This design was run with a modified .lib file in place of the original IHP SG13G2 PDK's. Gate delays, capacitances and power were changed (see the excerpt below), so these are not the results of the original IHP SG13G2. The PDK's .lef, .gds and wire RC files are unchanged.

`src/rtl/maxnet_result_writer.sv`:
```
`default_nettype none
// ============================================================================
// Module   : maxnet_result_writer
// Brief    : Captures the four Maxnet output activations into a readable
//            4x32 buffer and flags the winning (positive nonzero) neuron.
// Revision : 1.0
// ============================================================================
module maxnet_result_writer (
    input  logic        clk,
    input  logic        rst,
    input  logic        start_i,
    input  logic        wr_valid_i,
    input  logic [31:0] wr_data_i,
    output logic        wr_ready_o,
    input  logic [1:0]  address_i,
    output logic [31:0] read_data_o,
    output logic [2:0]  count_o,
    output logic        done_o,
    output logic        winner_valid_o,
    output logic [1:0]  winner_idx_o,
    output logic        multi_winner_o
);

    localparam logic [1:0] C_ST_IDLE    = 2'd0;
    localparam logic [1:0] C_ST_COLLECT = 2'd1;
    localparam logic [1:0] C_ST_DONE    = 2'd2;

    logic [1:0]  state_q, state_d;
    logic [1:0]  ptr_q, ptr_d;
    logic [2:0]  count_q, count_d;
    logic        done_q, done_d;
    logic        wvalid_q, wvalid_d;
    logic [1:0]  widx_q, widx_d;
    logic        multi_q, multi_d;
    logic [31:0] buf_q [4];
    logic [31:0] buf_d [4];

    logic w_accept;
    logic w_positive;

    assign wr_ready_o = (state_q == C_ST_COLLECT);
    assign w_accept   = wr_valid_i && wr_ready_o;
    // Both signed zeros are excluded; the sign bit alone rejects negatives.
    assign w_positive = !wr_data_i[31] && (wr_data_i[30:0] != 31'd0);

    always_comb begin
        state_d  = state_q;
        ptr_d    = ptr_q;
        count_d  = count_q;
        done_d   = done_q;
        wvalid_d = wvalid_q;
        widx_d   = widx_q;
        multi_d  = multi_q;
        for (int i = 0; i < 4; i++) begin
            buf_d[i] = buf_q[i];
        end

        if (start_i) begin
            // start overrides any write presented in the same cycle
            state_d  = C_ST_COLLECT;
            ptr_d    = 2'd0;
            count_d  = 3'd0;
            done_d   = 1'b0;
            wvalid_d = 1'b0;
            widx_d   = 2'd0;
            multi_d  = 1'b0;
            for (int i = 0; i < 4; i++) begin
                buf_d[i] = 32'd0;
            end
        end else if (w_accept) begin
            buf_d[ptr_q] = wr_data_i;
            ptr_d        = ptr_q + 2'd1;
            count_d      = count_q + 3'd1;
            if (w_positive) begin
                if (!wvalid_q) begin
                    wvalid_d = 1'b1;
                    widx_d   = ptr_q;
                end else begin
                    multi_d  = 1'b1;
                end
            end
            if (ptr_q == 2'd3) begin
                state_d = C_ST_DONE;
                done_d  = 1'b1;
            end
        end
    end

    always_ff @(posedge clk) begin
        if (rst) begin
            state_q  <= C_ST_IDLE;
            ptr_q    <= 2'd0;
            count_q  <= 3'd0;
            done_q   <= 1'b0;
            wvalid_q <= 1'b0;
            widx_q   <= 2'd0;
            multi_q  <= 1'b0;
            for (int i = 0; i < 4; i++) begin
                buf_q[i] <= 32'd0;
            end
        end else begin
            state_q  <= state_d;
            ptr_q    <= ptr_d;
            count_q  <= count_d;
            done_q   <= done_d;
            wvalid_q <= wvalid_d;
            widx_q   <= widx_d;
            multi_q  <= multi_d;
            for (int i = 0; i < 4; i++) begin
                buf_q[i] <= buf_d[i];
            end
        end
    end

    assign read_data_o    = buf_q[address_i];
    assign count_o        = count_q;
    assign done_o         = done_q;
    assign winner_valid_o = wvalid_q;
    assign winner_idx_o   = widx_q;
    assign multi_winner_o = multi_q;

endmodule
`default_nettype wire
```
`config.mk`:
```
export PLATFORM = ihp-sg13g2
export DESIGN_NAME = maxnet_result_writer
export DESIGN_NICKNAME = d
export VERILOG_FILES = /design/src/rtl/maxnet_result_writer.sv
export SDC_FILE = /design/constraint.sdc
export NUM_CORES = 1
export LEC_CHECK = 0
export ABC_CLOCK_PERIOD_IN_PS = 1000
export BUFFER_PORTS_ARGS = -buffer_cell sg13g2_buf_2
export CAP_MARGIN = 20
export CORE_MARGIN = 20
export CORE_UTILIZATION = 59
export CTS_CLUSTER_DIAMETER = 150
export CTS_CLUSTER_SIZE = 7
export DETAILED_ROUTE_END_ITERATION = 8
export LIB_FILES = /design/modified/sg13g2_stdcell_typ_1p20V_25C.lib
export PLACE_DENSITY = 0.84
export REMOVE_ABC_BUFFERS = 1
export SLEW_MARGIN = 20
export SYNTH_ARGS = -nofsm -noshare
export SYNTH_HDL_FRONTEND = slang
export SYNTH_SLANG_ARGS = --single-unit
```
`constraint.sdc`:
```
create_clock -name clk -period 1 [get_ports clk]
set_clock_uncertainty 0.2 [all_clocks]
set_input_delay 0.2 -clock clk [delete_from_list [all_inputs] [get_ports clk]]
set_output_delay 0.2 -clock clk [all_outputs]
set_load 0.02 [all_outputs]
```
`ihp-sg13g2_excerpts/config.mk`:
```
# Excerpt of ihp-sg13g2/config.mk
# The design's config.mk overrides what is set with ?=.
export DONT_USE_CELLS += \
sg13g2_lgcp_1 \
sg13g2_sighold \
sg13g2_slgcp_1 \
sg13g2_dfrbp_2
export IO_PLACER_V ?= Metal2
export IO_PLACER_H ?= Metal3
export MIN_ROUTING_LAYER    ?= Metal2
export MAX_ROUTING_LAYER    ?= Metal5
```
`ihp-sg13g2_excerpts/tech.lef`:
```
# Excerpt of ihp-sg13g2/lef/sg13g2_tech.lef
LAYER Metal2
  TYPE ROUTING ;
  DIRECTION VERTICAL ;
  PITCH 0.48 ;
  WIDTH 0.20 ;
END Metal2
LAYER Metal3
  TYPE ROUTING ;
  DIRECTION HORIZONTAL ;
  PITCH 0.42 ;
  WIDTH 0.20 ;
END Metal3
LAYER Metal4
  TYPE ROUTING ;
  DIRECTION VERTICAL ;
  PITCH 0.48 ;
  WIDTH 0.20 ;
END Metal4
LAYER Metal5
  TYPE ROUTING ;
  DIRECTION HORIZONTAL ;
  PITCH 0.42 ;
  WIDTH 0.20 ;
END Metal5
# Excerpt of ihp-sg13g2/lef/sg13g2_stdcell.lef
SITE CoreSite
  CLASS CORE ;
  SIZE 0.48 BY 3.78 ;
END CoreSite
```
`ihp-sg13g2_excerpts/setRC.tcl`:
```
# Excerpt of ihp-sg13g2/setRC.tcl
# kohm/um and pF/um, for estimates until the routed wires are extracted.
set_layer_rc -layer Metal2 -resistance 2.53519E-03 -capacitance 1.69121E-04
set_layer_rc -layer Metal3 -resistance 1.54329E-03 -capacitance 1.82832E-04
set_layer_rc -layer Metal4 -resistance 6.31424E-04 -capacitance 1.66454E-04
set_layer_rc -layer Metal5 -resistance 6.84051E-04 -capacitance 8.57431E-05
set_wire_rc -signal -resistance 2.07259E-03 -capacitance 1.73072E-04
set_wire_rc -clock -resistance 2.48603E-03 -capacitance 1.44812E-04
```
`ihp-sg13g2_excerpts/modified/cells.lib`:
```
/* modified .lib (not the original values) */
/* An excerpt, not the whole library; the values are the modified ones that the flow read. Cells:
   for some kinds of gate, the type with the most total area after synthesis of the first run. Some
   cells of the worst setup path after layout of the first run are included. Delay tables are given
   for some arcs of that path, cut to the rows and columns near its slews and loads. The other
   tables are samples, cut to their first index points. Other cells, attributes and tables are
   omitted. */
/* /design/modified/sg13g2_stdcell_typ_1p20V_25C.lib (modified) */
library (sg13g2_stdcell_typ_1p20V_25C) {
  delay_model : table_lookup;
  capacitive_load_unit (1,pf);
  leakage_power_unit : "1pW";
  time_unit : "1ns";
  voltage_unit : "1V";
  nom_voltage : 1.2;
  power_lut_template (POWER_7x7ds1) {
    variable_1 : input_transition_time;
    variable_2 : total_output_net_capacitance;
  }
  lu_table_template (TIMING_DELAY_7x7ds1) {
    variable_1 : input_net_transition;
    variable_2 : total_output_net_capacitance;
  }
  power_lut_template (passive_POWER_7x1ds1) {
    variable_1 : input_transition_time;
  }
  cell (sg13g2_a21oi_1) {
    area : 9.072;
    pin (Y) {
      direction : "output";
      function : "!((A1*A2)+B1)";
      timing () {
        related_pin : "A1";
        timing_sense : negative_unate;
        timing_type : combinational;
        cell_rise (TIMING_DELAY_7x7ds1) {
          index_1 ("0.0966, 0.174");
          index_2 ("0.001, 0.0234, 0.039");
          values ( \
            "0.065383, 0.190046, 0.271457", \
            "0.0780629, 0.214607, 0.297054" \
          );
        }
      }
    }
    pin (A1) {
      direction : "input";
      capacitance : 0.0030742;
    }
    pin (A2) {
      direction : "input";
      capacitance : 0.00311048;
    }
    pin (B1) {
      direction : "input";
      capacitance : 0.00293586;
    }
  }
  cell (sg13g2_a21oi_2) {
    area : 14.5152;
    cell_leakage_power : 153.394;
    pin (Y) {
      direction : "output";
      function : "!((A1*A2)+B1)";
      internal_power () {
        related_pin : "B1";
        rise_power (POWER_7x7ds1) {
          index_1 ("0.0186, 0.0966");
          index_2 ("0.001, 0.0468");
          values ( \
            "0.00638627, 0.00785547", \
            "0.00636653, 0.00721999" \
          );
        }
      }
    }
    pin (A1) {
      direction : "input";
      capacitance : 0.0059293;
    }
    pin (A2) {
      direction : "input";
      capacitance : 0.00620189;
    }
    pin (B1) {
      direction : "input";
      capacitance : 0.00575291;
    }
  }
  cell (sg13g2_and2_1) {
    area : 9.072;
    cell_leakage_power : 137.61;
    pin (X) {
      direction : "output";
      function : "(A*B)";
      timing () {
        related_pin : "A";
        timing_sense : positive_unate;
        timing_type : combinational;
        cell_rise (TIMING_DELAY_7x7ds1) {
          index_1 ("0.0186, 0.0966");
          index_2 ("0.001, 0.0234, 0.039");
          values ( \
            "0.0358006, 0.0729443, 0.0965439", \
            "0.0531831, 0.0908523, 0.114411" \
          );
        }
      }
    }
    pin (A) {
      direction : "input";
      capacitance : 0.00287309;
    }
    pin (B) {
      direction : "input";
      capacitance : 0.00286582;
    }
  }
  cell (sg13g2_buf_2) {
    area : 9.072;
    pin (X) {
      direction : "output";
      function : "A";
      timing () {
        related_pin : "A";
        timing_sense : positive_unate;
        timing_type : combinational;
        cell_rise (TIMING_DELAY_7x7ds1) {
          index_1 ("0.0186, 0.0966, 0.174");
          index_2 ("0.001, 0.0468, 0.078");
          values ( \
            "0.0330803, 0.0744592, 0.100281", \
            "0.05517, 0.0971866, 0.12298", \
            "0.0694625, 0.112353, 0.138186" \
          );
        }
        cell_fall (TIMING_DELAY_7x7ds1) {
          index_1 ("0.0186, 0.0966");
          index_2 ("0.001, 0.0468, 0.078");
          values ( \
            "0.0360181, 0.0723151, 0.0930465", \
            "0.0574239, 0.0944879, 0.115269" \
          );
        }
      }
    }
    pin (A) {
      direction : "input";
      capacitance : 0.00240972;
    }
  }
  cell (sg13g2_buf_8) {
    area : 23.5872;
    cell_leakage_power : 588.787;
    pin (X) {
      direction : "output";
      function : "A";
    }
    pin (A) {
      direction : "input";
      capacitance : 0.00788052;
    }
  }
  cell (sg13g2_dfrbpq_1) {
    area : 48.9888;
    cell_leakage_power : 398.202;
    pin (Q) {
      direction : "output";
      function : "IQ";
      timing () {
        related_pin : "CLK";
        timing_sense : non_unate;
        timing_type : rising_edge;
        cell_fall (TIMING_DELAY_7x7ds1) {
          index_1 ("0.0186, 0.0966");
          index_2 ("0.0234, 0.039");
          values ( \
            "0.119197, 0.138927", \
            "0.140706, 0.160514" \
          );
        }
      }
    }
    pin (CLK) {
      direction : "input";
      capacitance : 0.00299125;
      internal_power () {
        rise_power (passive_POWER_7x1ds1) {
          index_1 ("0.0186, 0.0966");
          values ( \
            "0.0130352, 0.0125794" \
          );
        }
      }
    }
    pin (D) {
      direction : "input";
      capacitance : 0.00153319;
    }
    pin (RESET_B) {
      direction : "input";
      capacitance : 0.00549359;
    }
    ff (IQ,IQN) {
      clear : "RESET_B'";
      clocked_on : "CLK";
      next_state : "D";
    }
  }
  cell (sg13g2_inv_1) {
    area : 5.4432;
    cell_leakage_power : 40.9521;
    pin (Y) {
      direction : "output";
      function : "!(A)";
      timing () {
        related_pin : "A";
        timing_sense : negative_unate;
        timing_type : combinational;
        cell_rise (TIMING_DELAY_7x7ds1) {
          index_1 ("0.0186, 0.0966, 0.174");
          index_2 ("0.001, 0.0234");
          values ( \
            "0.0135727, 0.056032", \
            "0.02629, 0.0840701", \
            "0.0326431, 0.10628" \
          );
        }
      }
    }
    pin (A) {
      direction : "input";
      capacitance : 0.0026954;
    }
  }
  cell (sg13g2_mux4_1) {
    area : 38.1024;
    cell_leakage_power : 650.965;
    pin (X) {
      direction : "output";
      function : "(A0*(!S0*!S1))+(A1*(S0*!S1))+(A2*(!S0*S1))+(A3*(S0*S1))";
      timing () {
        related_pin : "A0";
        timing_sense : positive_unate;
        timing_type : combinational;
        cell_rise (TIMING_DELAY_7x7ds1) {
          index_1 ("0.0186, 0.0966");
          index_2 ("0.001, 0.0234");
          values ( \
            "0.0852457, 0.134649", \
            "0.105677, 0.155163" \
          );
        }
      }
      internal_power () {
        related_pin : "S1";
        rise_power (POWER_7x7ds1) {
          index_1 ("0.0186, 0.0966");
          index_2 ("0.001, 0.0234, 0.039");
          values ( \
            "0.00795702, 0.00827717, 0.00832607", \
            "0.00827096, 0.00865873, 0.00868419" \
          );
        }
      }
    }
    pin (A0) {
      direction : "input";
      capacitance : 0.0027824;
    }
    pin (A1) {
      direction : "input";
      capacitance : 0.00275974;
    }
    pin (A2) {
      direction : "input";
      capacitance : 0.00278105;
    }
    pin (A3) {
      direction : "input";
      capacitance : 0.00284281;
    }
    pin (S0) {
      direction : "input";
      capacitance : 0.00824878;
    }
    pin (S1) {
      direction : "input";
      capacitance : 0.00501805;
    }
  }
  cell (sg13g2_nand2_1) {
    area : 7.2576;
    cell_leakage_power : 59.3093;
    pin (Y) {
      direction : "output";
      function : "!(A*B)";
    }
    pin (A) {
      direction : "input";
      capacitance : 0.00314566;
    }
    pin (B) {
      direction : "input";
      capacitance : 0.00324615;
    }
  }
  cell (sg13g2_nand3b_1) {
    area : 12.7008;
    pin (Y) {
      direction : "output";
      function : "!(!A_N*B*C)";
      timing () {
        related_pin : "A_N";
        timing_sense : positive_unate;
        timing_type : combinational;
        cell_fall (TIMING_DELAY_7x7ds1) {
          index_1 ("0.0186, 0.0966");
          index_2 ("0.001, 0.0234, 0.039");
          values ( \
            "0.0479733, 0.134856, 0.193648", \
            "0.0678567, 0.154751, 0.213712" \
          );
        }
      }
    }
    pin (A_N) {
      direction : "input";
      capacitance : 0.00242259;
    }
    pin (B) {
      direction : "input";
      capacitance : 0.00324067;
    }
    pin (C) {
      direction : "input";
      capacitance : 0.00325893;
    }
  }
  cell (sg13g2_nor3_2) {
    area : 16.3296;
    pin (Y) {
      direction : "output";
      function : "!(A+B+C)";
      timing () {
        related_pin : "C";
        timing_sense : negative_unate;
        timing_type : combinational;
        cell_rise (TIMING_DELAY_7x7ds1) {
          index_1 ("0.0186, 0.0966");
          index_2 ("0.001, 0.0468, 0.078");
          values ( \
            "0.0250009, 0.136904, 0.21101", \
            "0.0375448, 0.152733, 0.227226" \
          );
        }
      }
    }
    pin (A) {
      direction : "input";
      capacitance : 0.00668124;
    }
    pin (B) {
      direction : "input";
      capacitance : 0.00667209;
    }
    pin (C) {
      direction : "input";
      capacitance : 0.00646335;
    }
  }
  cell (sg13g2_nor4_1) {
    area : 10.8864;
    cell_leakage_power : 105.748;
    pin (Y) {
      direction : "output";
      function : "!(A+B+C+D)";
    }
    pin (A) {
      direction : "input";
      capacitance : 0.00346463;
    }
    pin (B) {
      direction : "input";
      capacitance : 0.00348348;
    }
    pin (C) {
      direction : "input";
      capacitance : 0.0034479;
    }
    pin (D) {
      direction : "input";
      capacitance : 0.0032858;
    }
  }
  cell (sg13g2_o21ai_1) {
    area : 9.072;
    cell_leakage_power : 98.7792;
    pin (Y) {
      direction : "output";
      function : "!((A1+A2)*B1)";
      timing () {
        related_pin : "A1";
        timing_sense : negative_unate;
        timing_type : combinational;
        cell_rise (TIMING_DELAY_7x7ds1) {
          index_1 ("0.0186, 0.0966, 0.174");
          index_2 ("0.001, 0.0234");
          values ( \
            "0.0461206, 0.154303", \
            "0.0657903, 0.176662", \
            "0.07858, 0.195798" \
          );
        }
      }
    }
    pin (A1) {
      direction : "input";
      capacitance : 0.00276467;
    }
    pin (A2) {
      direction : "input";
      capacitance : 0.00273929;
    }
    pin (B1) {
      direction : "input";
      capacitance : 0.0026319;
    }
  }
  cell (sg13g2_or2_1) {
    area : 9.072;
    cell_leakage_power : 117.193;
    pin (X) {
      direction : "output";
      function : "(A+B)";
      timing () {
        related_pin : "A";
        timing_sense : positive_unate;
        timing_type : combinational;
        cell_rise (TIMING_DELAY_7x7ds1) {
          index_1 ("0.0186, 0.0966, 0.174");
          index_2 ("0.001, 0.0234");
          values ( \
            "0.0462207, 0.10032", \
            "0.0766949, 0.131223", \
            "0.0963475, 0.151588" \
          );
        }
      }
    }
    pin (A) {
      direction : "input";
      capacitance : 0.00249344;
    }
    pin (B) {
      direction : "input";
      capacitance : 0.00232009;
    }
  }
  cell (sg13g2_tiehi) {
    area : 7.2576;
    cell_leakage_power : 47.0335;
    pin (L_HI) {
      direction : "output";
      function : "1";
    }
  }
  cell (sg13g2_xor2_1) {
    area : 14.5152;
    cell_leakage_power : 260.592;
    pin (X) {
      direction : "output";
      function : "(A^B)";
      timing () {
        related_pin : "A";
        timing_sense : non_unate;
        timing_type : combinational;
        cell_rise (TIMING_DELAY_7x7ds1) {
          index_1 ("0.0186, 0.0966");
          index_2 ("0.001, 0.0234");
          values ( \
            "0.0399338, 0.129654", \
            "0.0593909, 0.152162" \
          );
        }
      }
    }
    pin (A) {
      direction : "input";
      capacitance : 0.00603253;
    }
    pin (B) {
      direction : "input";
      capacitance : 0.00539239;
    }
  }
}
```
The following results are with the modified .lib, not the original.
Use of the excerpt's cells after synthesis of the first run
- cells by type (cell type ; number ; area (um^2)):
    dfrbpq_1 ; 139 ; 6809.4
    a21oi_2 ; 90 ; 1306.4
    mux4_1 ; 32 ; 1219.3
    nand2_1 ; 136 ; 987.0
    a21oi_1 ; 42 ; 381.0
    buf_8 ; 16 ; 377.4
    buf_2 ; 21 ; 190.5
    nor4_1 ; 7 ; 76.2
    nor3_2 ; 4 ; 65.3
    xor2_1 ; 3 ; 43.5
    o21ai_1 ; 4 ; 36.3
    inv_1 ; 4 ; 21.8
    and2_1 ; 2 ; 18.1
    nand3b_1 ; 1 ; 12.7
    or2_1 ; 1 ; 9.1
    tiehi ; 1 ; 7.3
    types not in the excerpt (12) ; 165 ; 1651.1
    all cells ; 668 ; 13212.5

Cell delays on the worst setup path of the routed design of the first run
Loads are pin plus wire capacitance. Wire resistance can move a delay away from a plain table lookup.
- kind: register to register
- clock arrival at the launching flip-flop: 0.1954 ns
- arcs (cell type ; pins ; edges ; wire delay to the input (ns) ; input transition (ns) ; load capacitance (pF) ; arc delay (ns) ; output arrival (ns)):
    dfrbpq_1 ; CLK->Q ; rise->fall ; 0.0000 ; 0.0148 ; 0.0237 ; 0.1185 ; 0.3139
    nand3b_1 ; A_N->Y ; fall->fall ; 0.0001 ; 0.0448 ; 0.0082 ; 0.0824 ; 0.3964
    buf_2 ; A->X ; fall->fall ; 0.0001 ; 0.0584 ; 0.0412 ; 0.0787 ; 0.4752
    nor3_2 ; C->Y ; fall->rise ; 0.0006 ; 0.0448 ; 0.0279 ; 0.0954 ; 0.5712
    buf_2 ; A->X ; rise->rise ; 0.0003 ; 0.1099 ; 0.0239 ; 0.0784 ; 0.6499
    buf_2 ; A->X ; rise->rise ; 0.0006 ; 0.0356 ; 0.0470 ; 0.0788 ; 0.7293
    nand2_1 ; B->Y ; rise->fall ; 0.0010 ; 0.0603 ; 0.0258 ; 0.0990 ; 0.8293
    a21oi_1 ; A1->Y ; fall->rise ; 0.0008 ; 0.1005 ; 0.0104 ; 0.1185 ; 0.9486
- data arrival time: 0.9487 ns
- required time: 0.9158 ns
- slack: -0.0329 ns

The following results are with the modified .lib, not the original.
==> results by group, run 1 <==
Outcome
  • Status: complete, but fails checks
  • Failing checks: hold timing, fanout limit, setup timing

STA
  • Fin. Hold Viols: 1
  • Fmax: slightly below 1 GHz
  • Final min period: between 1 and 1.5 ns
  • # setup viols final: 6
  • Final worst-path cycle share: 103%
  • Worst-margin pin slew: just over 0.2 ns
  • Final worst slack: -0.0329 ns
  • Slew margin rel.: 92.0%
  • Final-report max-slew violation count: 0
  • Hold slack: -0.00538 ns
  • Max-fanout violation count: 1

CTS
  • Clock Sinks: 139
  • Root buf cell: buf_8
  • Num CTS Buffers: 49
  • Clk slew on worst S/H paths: around 0.02 ns
  • Clk Latency, worst-skew pair: 0.20 ns
  • Maximum clock path buffer count: 3
  • H-tree depth: 5
  • CTS tree: built

Pwr
  • Power Dens Cells: approximately 1100 nW/um^2
  • Power consumption: roughly 21,000 uW
  • Pleak: 0.280 uW
  • IR drop worst, VDD: approximately 29 mV

Hold path
  • Hold Path Origin: buf_q[2][30]$_SDFFE_PP0P_
  • Hold Crit Class: reg -> reg

Finish
  • Nets: 1,191
  • Fraction of layout cells with a size suffix above 1: 32.9%
  • P&R area growth vs syn: 48.6%
  • Post-Layout Inst Area: 19,600 um^2
  • Ant diodes: 0

Worst setup path
  • Startpoint types: register
  • Arr. time, crit path: 0.95 ns
  • Setup crit end kind: register
  • FF-to-FF Start: done_o$_SDFFE_PP0P_
  • Critical path class: reg -> reg
  • CP max FO: 7
  • Worst EP required: 0.92 ns
  • CP Launch Point: done_o$_SDFFE_PP0P_

Flow run
  • # Max-Cap Violations: 0

Die
  • Core ar.: 21,400 um^2
  • Initial Util: 61.6%
  • Die Area: around 36,000 um^2
  • Die Span X: between 150 and 200 um
  • # Taps: 0
  • Row cnt: 38
  • Ports: 79
  • Die height: 190 um

Global routing
  • GR Overflow Total: 0
  • Tot GR Track Use: between 10% and 20%
  • Number of antenna violations at the first check in global routing: 0
  • First-pass GRT wire length: 59,900 um
  • Number of global-route vias before repair: around 7,500
  • Largest net degree at the start of global routing: 17

Route
  • Drt wl/cell: 38.8 um
  • DRT Metal2 WL: 22,100 um
  • DR vias: approximately 8,000
  • Metal3 WL post-DR: 16,100 um
  • DRC: 0
  • DR WL Metal4: 6900 um
  • Vias/cell: 6.84
  • Final WL: 45,100 um
  • Drt pass-1 iters: 5
  • Post-route ant nets: 0
  • Initial drt markers: between 900 and 1,000

Synth
  • Most area-consuming cells after synthesis: dfrbpq_1 52%, a21oi_2 9.9%, mux4_1 9.2%
  • Mapped Cells: 668
  • Synth warnings: 1
  • Top cells by count, synth: 139 x dfrbpq_1, 136 x nand2_1, 90 x a21oi_2, 90 x nand2_2, 42 x a21oi_1
  • Count leader, synth: dfrbpq_1
  • Cell taking the most area after synthesis: dfrbpq_1
  • Post-Syn Area: 13,200 um^2
  • Post-synthesis sequential area ratio: 51.5%
  • Yosys cell types: 28
  • Post-synth top flop: dfrbpq_1
  • Syn avg cell area: roughly 20 um^2
  • Share of the synthesized area in the top cell type: 51.5%
  • Register bit count reported by yosys: 139

Placement
  • Port Buffers: approximately 80
  • DP HPWL: 20,800 um
  • RePlAce Congestion: 0.502
  • Post-DP Area: 15,400 um^2
## cell families (layout without fill, tap and decap cells)
logic type      Yosys count  in the layout  synth area share (%)
compound gates          136            136                  13.0
mux                      34             34                  9.50
flops                   139            139                  51.5
simple gates            292            292                  19.7
other cells               1            139                0.0549
xor+xnor                  4              4                 0.439
buf+inv                  62            418                  5.67
## per-layer routing
metal	track usage, %	share of wire, %	up-vias
Metal1	-	-	3249
Metal2	42.2	49	3874
Metal3	18.6	36	813
Metal4	2.29	15	17
Metal5	0	0.13	-
## state kept, by name, summed over array words and instances (netlist names)
name,cells
state_q,1
count_o,3
ptr_q,2
multi_winner_o,1
winner_valid_o,1
buf_q,128
done_o,1
winner_idx_o,2
## metrics by stage
| stage | setup WS (ns) | setup TNS, ns | cells | util (%) |
|---|---|---|---|---|
| after floorplan | -1.21 | -164.02 | 749 | - |
| after global placement | -0.0695 | -0.181 | 949 | 72.0 |
| after detailed placement | -0.0708 | -0.173 | 949 | 72.0 |
| after CTS | 0.00468 | 0 | 1160 | 91.2 |
| after global routing | -0.0492 | -0.313 | 1162 | 91.6 |
| final | -0.0329 | -0.131 | 1162 | 91.6 |
## final cells by class
class	count	area, um^2
tie	139	1010
clock buffer	60	1660
timing repair buffer	353	4430
fill	455	1810
inverter	5	29.0
multi-input combinational	466	5690
sequential	139	6810
## worst max-delay path, cell delays in order (launching register included)
cell	delay, ns
dfrbpq_1	0.12
nand3b_1	0.08
buf_2	0.08
nor3_2	0.10
buf_2	0.08
buf_2	0.08
nand2_1	0.10
a21oi_1	0.12
## report_power, final
part,switching (uW),internal [uW]
clock network,2340,8610
logic,510,562
registers,15.1,8960
total,2870,18100
## final timing paths
path	endpoint	slack, ns	cells after the start
worst max register to register	buf_q[1][14]$_SDFFE_PP0P_	-0.03	7
worst min register to register	buf_q[2][30]$_SDFFE_PP0P_	-0.005	2
worst min-delay path	buf_q[2][30]$_SDFFE_PP0P_	-0.005	2
worst max-delay path	buf_q[1][14]$_SDFFE_PP0P_	-0.03	7
## cells in the final DEF, fill, tap and decap left out, drive strengths merged, types with 7 or more instances in the layout
cell type / Yosys / final
buf: 57 / 261
dlygate4sd3: 0 / 148
tiehi: 1 / 139
nor2: 9 / 9
mux4: 32 / 32
a21oi: 132 / 132
nand2b: 32 / 32
nand2: 226 / 226
dfrbpq: 139 / 139
nor4: 7 / 7
## what timing repair did
action | CTS | global route
hold buffers | 151 | 1
setup buffers | 0 | 7
hold endpoints to repair | 133 | 1
setup endpoints to repair | 0 | 7
gates resized for setup | 0 | 13
Note: power is estimated with default switching activity, not from simulation.
==> run 2: changes to the inputs <==
ABC_CLOCK_PERIOD_IN_PS = 1220   (was 1000)
CORE_MARGIN = 17   (was 20)
CORE_UTILIZATION = 61   (was 59)
PLACE_DENSITY = 0.87   (was 0.84)
SLEW_MARGIN = not set   (was 20)
clock period = 1.22 ns   (was 1 ns; I/O delays follow)
The following results are with the modified .lib, not the original.
==> run 2 against run 1 <==
Compared with the run above: sequential power fell by 18%; non-clock buffer count fell by 39; hold slack got worse by 0.0028 ns; count of clock-buffer cells in the layout did not move; core utilization fell by 1.3 points; worst setup slack improved by 0.011 ns; highest routed layer unchanged; sequential share of layout area rose by 1.1 points; die area fell by 8.7%; total power fell by 18%; clock power fell by 19%; cell count fell by 3.4%; the flow still finishes with violations (hold timing, fanout limit, setup timing); design area fell by 3.0%; largest cell class unchanged.
==> results by group, run 2 (same netlist as run 1, synthesis figures left out) <==
Outcome
  • Status: complete, but fails checks
  • Failing checks: hold timing, fanout limit, setup timing

Global routing
  • Number of global-route vias before repair: 7,232
  • Number of antenna violations at the first check in global routing: 0
  • Metal2 Usage GRT: 43.5%
  • Largest net degree at the start of global routing: 17
  • Tot GR Track Use: 15.5%
  • GR Overflow Total: 0
  • Metal3 track demand over resource: about a fifth
  • First-pass GRT wire length: 57,000 um
  • GRT Max-Usage Layer: Metal2
  • Metal4 Resource Use GR: under 10%

Worst setup path
  • Register-to-Register Setup Slack: 0 ns
  • Critical path class: in -> reg
  • CP max FO: 8
  • Arr. time, crit path: ~1.2 ns
  • FF-to-FF Start: done_o$_SDFFE_PP0P_
  • Worst EP required: 1.15 ns
  • Worst reg2reg path endpoint: buf_q[0][23]$_SDFFE_PP0P_
  • Setup crit end kind: register
  • Startpoint types: input port
  • R2r worst-path depth: 7

Hold path
  • Hold path endpoint: buf_q[2][23]$_SDFFE_PP0P_
  • Hold Path Origin: buf_q[2][23]$_SDFFE_PP0P_
  • Worst Hold Depth: 2
  • Hold Crit Class: reg -> reg

Pwr
  • Pleak: 0.271 uW
  • Sw frac: 13.4%
  • Sw power: 2300 uW
  • Cell-internal power: 14,800 uW
  • IR drop worst, VDD: 18.5 mV
  • Power Dens Cells: 899 nW/um^2
  • Comb power frac: roughly 4.7%
  • Clk network pwr share: 52.3%
  • Seq pwr share: ~43%

Die
  • Initial Util: between 60% and 70%
  • Row cnt: 38
  • Ports: 79
  • Core ar.: 21,100 um^2
  • Die Area: 32,800 um^2
  • Die Span X: ~180 um
  • Die height: 181 um
  • # Taps: 0

STA
  • Max-fanout violation count: 1
  • Worst-margin pin slew: 0.235 ns
  • Final worst-path cycle share: 102%
  • # setup viols final: 3
  • Final min period: 1.24 ns
  • Fin Setup TNS: -0.0362 ns
  • Hold slack: -0.00823 ns
  • Slew margin rel.: 90.6%
  • Fin. Hold Viols: 1
  • Final-report max-slew violation count: 0
  • Fmax: 0.805 GHz
  • Final worst slack: -0.0223 ns

CTS
  • Clk slew on worst S/H paths: about 0.01 ns
  • Clk Latency, worst-skew pair: 0.20 ns
  • CTS tree: built
  • Clock Sinks: 139
  • Num CTS Buffers: 49
  • Maximum clock path buffer count: 3
  • H-tree depth: 5
  • Root buf cell: buf_8

Finish
  • Fraction of layout cells with a size suffix above 1: 32.5%
  • Most frequent cells in the layout: 139 x dfrbpq_1, 139 x tiehi, 139 x dlygate4sd3_1
  • Largest Register: buf_q
  • Fin cells: 1,123
  • Ant diodes: 0
  • Largest register FFs: 128
  • Nets: 1,152
  • Post-Layout Inst Area: 19,000 um^2
  • P&R area growth vs syn: 44.1%

Route
  • DRC: 0
  • Initial drt markers: 699
  • Final WL: 41,200 um
  • Post-route ant nets: 0
  • Drt wl/cell: 36.7 um
  • Drt pass-1 iters: 5
  • Vias/cell: 6.63
  • DR vias: approximately 7,400

Placement
  • Post-DP Area: 15,000 um^2
  • Port Buffers: 78
  • RePlAce Congestion: 0.488
  • Pre-CTS setup slack: 0.0382 ns
  • DP HPWL: 19,800 um
  • Placed Cells: 912

Flow run
  • # Max-Cap Violations: 0
run 2: cell count changes in the layout (fill, tap and decap cells not counted):
cell / change
nor4_1: +4
buf_8: -5
or2_1: -1
buf_2: +1
buf_4: -10
dlygate4sd2_1: -4
buf_1: -12
nor4_2: -4
or2_2: +1
dlygate4sd3_1: -9
run 2: power groups by stage:
stage          Combinational [uW]  Clock, uW  Sequential (uW)
3_5_place_dp                  585          0             7390
3_3_place_gp                  572          0             7390
5_1_grt                       842       9150             7360
6_report                      811       8950             7360
4_1_cts                       732       8740             7360
2_1_floorplan                 286          0             7390
run 2: how the worst max path moves through the flow:
stage / start / endpoint / slack, ns / depth (start not counted)
after global routing: done_o$_SDFFE_PP0P_ / buf_q[0][19]$_SDFFE_PP0P_ / -0.05 / 7
after floorplan: start_i / buf_q[0][12]$_SDFFE_PP0P_ / -1.04 / 2
after CTS: wr_data_i[1] / winner_idx_o[1]$_SDFFE_PP0P_ / 0.003 / 7
after global placement: wr_data_i[1] / winner_idx_o[0]$_SDFFE_PP0P_ / 0.05 / 6
after detailed placement: wr_data_i[20] / winner_idx_o[1]$_SDFFE_PP0P_ / 0.04 / 5
final: rst / buf_q[0][23]$_SDFFE_PP0P_ / -0.02 / 7
run 2: layout make-up:
class                           instances  area, um^2
Multi-Input combinational cell        466        5650
Sequential cell                       139        6810
Tie cell                              139        1010
Fill cell                             527        2050
Inverter                                5        29.0
Clock buffer                           60        1660
Timing Repair Buffer                  314        3880
run 2: worst max-delay path: stages:
cell and delay, ns:
dlygate4sd3_1 0.22, buf_2 0.05, or2_2 0.16, buf_4 0.07, buf_2 0.09, a21oi_2 0.09, dlygate4sd3_1 0.24
run 2: stage by stage:
stage	utilization, %	total power [uW]
final	90.3	17100
after global routing	90.3	17300
after CTS	89.7	16800
after detailed placement	71.0	7980
after global placement	71.0	7960
after floorplan	-	7680
run 2: per-layer routing:
layer | wire length, um | part of all wire [%] | vias up
Metal1 | - | - | 3171
Metal2 | 20500 | 50 | 3609
Metal3 | 14800 | 36 | 650
Metal4 | 5750 | 14 | 15
Metal5 | 98 | 0.24 | -
run 2: timing repair:
action | 4_1_cts | 5_1_grt
resized for setup | 0 | 5
hold buffers | 139 | 0
endpoints found under the hold margin | 130 | 0
endpoints found under the setup margin | 0 | 27
setup buffers | 0 | 12
==> run 3: changes to the inputs <==
MAX_ROUTING_LAYER = Metal4   (was not set)
The following results are with the modified .lib, not the original.
==> run 3 against run 2 <==
Compared with the run above: the run still ends with hold timing, fanout limit, setup timing unresolved; worst setup slack lost 0.0016 ns; core utilization is the same; critical path depth is the same; via count grew 0.20%; largest power group unchanged; combinational power is essentially flat.
==> results by group, run 3 (same netlist as run 1, synthesis figures left out) <==
Worst setup path
  • Setup crit end kind: register
  • Critical path class: in -> reg
  • Worst EP required: 1.15 ns
  • Arr. time, crit path: 1.17 ns
  • Startpoint types: input port
  • CP max FO: 8

Global routing
  • Number of global-route vias before repair: between 7,000 and 8,000
  • Number of antenna violations at the first check in global routing: 0
  • GRT Max-Usage Layer: Metal2
  • First-pass GRT wire length: 57,300 um
  • GR Overflow Total: 0
  • Metal2 Usage GRT: 43.3%
  • Tot GR Track Use: a little over a fifth
  • Largest net degree at the start of global routing: 17
  • Metal3 track demand over resource: 19.0%
  • Metal4 Resource Use GR: 3.26%

STA
  • Final worst slack: -0.0239 ns
  • Worst-margin pin slew: 0.236 ns
  • Final min period: around 1.2 ns
  • Fin. Hold Viols: 1
  • Hold slack: -0.00841 ns
  • Final worst-path cycle share: 102%
  • Fmax: roughly 0.8 GHz
  • # setup viols final: 3
  • Slew margin rel.: between 90% and 100%
  • Final-report max-slew violation count: 0
  • Max-fanout violation count: 1

Route
  • DR vias: 7,460
  • Post-route ant nets: 0
  • Drt wl/cell: 36.8 um
  • Vias/cell: 6.64
  • DRC: 0
  • Initial drt markers: 701
  • Drt pass-1 iters: 5
  • Final WL: between 40,000 and 50,000 um

Flow run
  • # Max-Cap Violations: 0

CTS
  • Num CTS Buffers: 49
  • Root buf cell: buf_8
  • CTS tree: built
  • Maximum clock path buffer count: 3
  • Clock Sinks: roughly 140
  • Clk Latency, worst-skew pair: 0.20 ns
  • Clk slew on worst S/H paths: 0.01 ns
  • H-tree depth: 5

Pwr
  • Cell-internal power: 14,800 uW
  • Power consumption: 17,100 uW
  • Comb power frac: under 10%
  • Sw frac: 13.5%
  • Power Dens Cells: 900 nW/um^2
  • Pleak: between 0.2 and 0.3 uW
  • Seq pwr share: 43.0%
  • Clk network pwr share: 52.3%
  • IR drop worst, VDD: 18.6 mV
  • Sw power: 2310 uW

Placement
  • Post-DP Area: 15,000 um^2
  • RePlAce Congestion: just over 0.6
  • DP HPWL: between 15,000 and 20,000 um
  • Port Buffers: 78

Finish
  • Storage element area: 6810 um^2
  • Ant diodes: 0
  • Largest Register: buf_q
  • Nets: 1,152
  • Post-Layout Inst Area: approximately 19,000 um^2
  • Largest register FFs: 128
  • Most frequent cells in the layout: 139 x dfrbpq_1, 139 x tiehi, 139 x dlygate4sd3_1
  • Fraction of layout cells with a size suffix above 1: about 33%
  • Multi-input gate area: ~5600 um^2
  • Fillers: 527
  • P&R area growth vs syn: 44.1%

Die
  • Initial Util: 62.6%
  • Die height: 181 um
  • Ports: 79
  • Die Area: roughly 33,000 um^2
  • Die Span X: 181 um
  • Row cnt: 38
  • Core ar.: 21,100 um^2
  • # Taps: 0

Outcome
  • Status: complete, but fails checks
  • Failing checks: hold timing, fanout limit, setup timing

Hold path
  • Hold Crit Class: reg -> reg
[run 3: cell type report]
cell class / count / share of cell area [%]
flip-flops and latches: 139 / 35.8
inverters: 5 / 0.152
clock buffers: 60 / 8.74
tie cells: 139 / 5.30
repair buffers: 314 / 20.4
multi-input cells: 466 / 29.7
[run 3: power groups by stage]
| stage | Combinational [uW] | Sequential, uW | Clock (uW) |
|---|---|---|---|
| 6_report | 810 | 7360 | 8960 |
| 5_1_grt | 842 | 7360 | 9150 |
| 4_1_cts | 732 | 7360 | 8740 |
| 3_5_place_dp | 585 | 7390 | 0 |
| 3_3_place_gp | 572 | 7390 | 0 |
| 2_1_floorplan | 286 | 7390 | 0 |
[run 3: layer usage]
layer   wire [um]  vias up
Metal5          0        -
Metal4       5610        0
Metal3      15000      626
Metal2      20700     3656
Metal1          -     3178
[run 3: worst paths after layout]
check                           depth (start not counted)  slack, ns                      start                   endpoint
worst min-delay path                                    2     -0.008  buf_q[2][23]$_SDFFE_PP0P_  buf_q[2][23]$_SDFFE_PP0P_
worst max register to register                          7          0        done_o$_SDFFE_PP0P_   buf_q[2][5]$_SDFFE_PP0P_
worst min register to register                          2     -0.008  buf_q[2][23]$_SDFFE_PP0P_  buf_q[2][23]$_SDFFE_PP0P_
worst max-delay path                                    7      -0.02                        rst  buf_q[0][23]$_SDFFE_PP0P_
[run 3: through the flow]
stage	setup TNS [ns]	util [%]	setup slack (ns)	hold WS, ns	std cells
5_1_grt	-0.263	90.3	-0.0378	0.00160	1123
6_report	-0.0333	90.3	-0.0239	-0.00841	1123
3_5_place_dp	0	71.0	0.0382	-0.0315	912
3_3_place_gp	0	71.0	0.0521	-0.0442	912
4_1_cts	0	89.7	0.00278	0.000359	1111
2_1_floorplan	-139.70	-	-1.04	-0.0296	749
[run 3: worst max-delay path: stages]
cell           delay [ns]
dlygate4sd3_1        0.21
buf_2                0.05
or2_2                0.16
buf_4                0.08
buf_2                0.09
a21oi_2              0.10
dlygate4sd3_1        0.24
[run 3: repair_timing]
item,CTS,global route
setup buffers,0,12
hold endpoints to repair,130,0
hold buffers,139,0
resized for setup,0,5
endpoints found under the setup margin,0,28
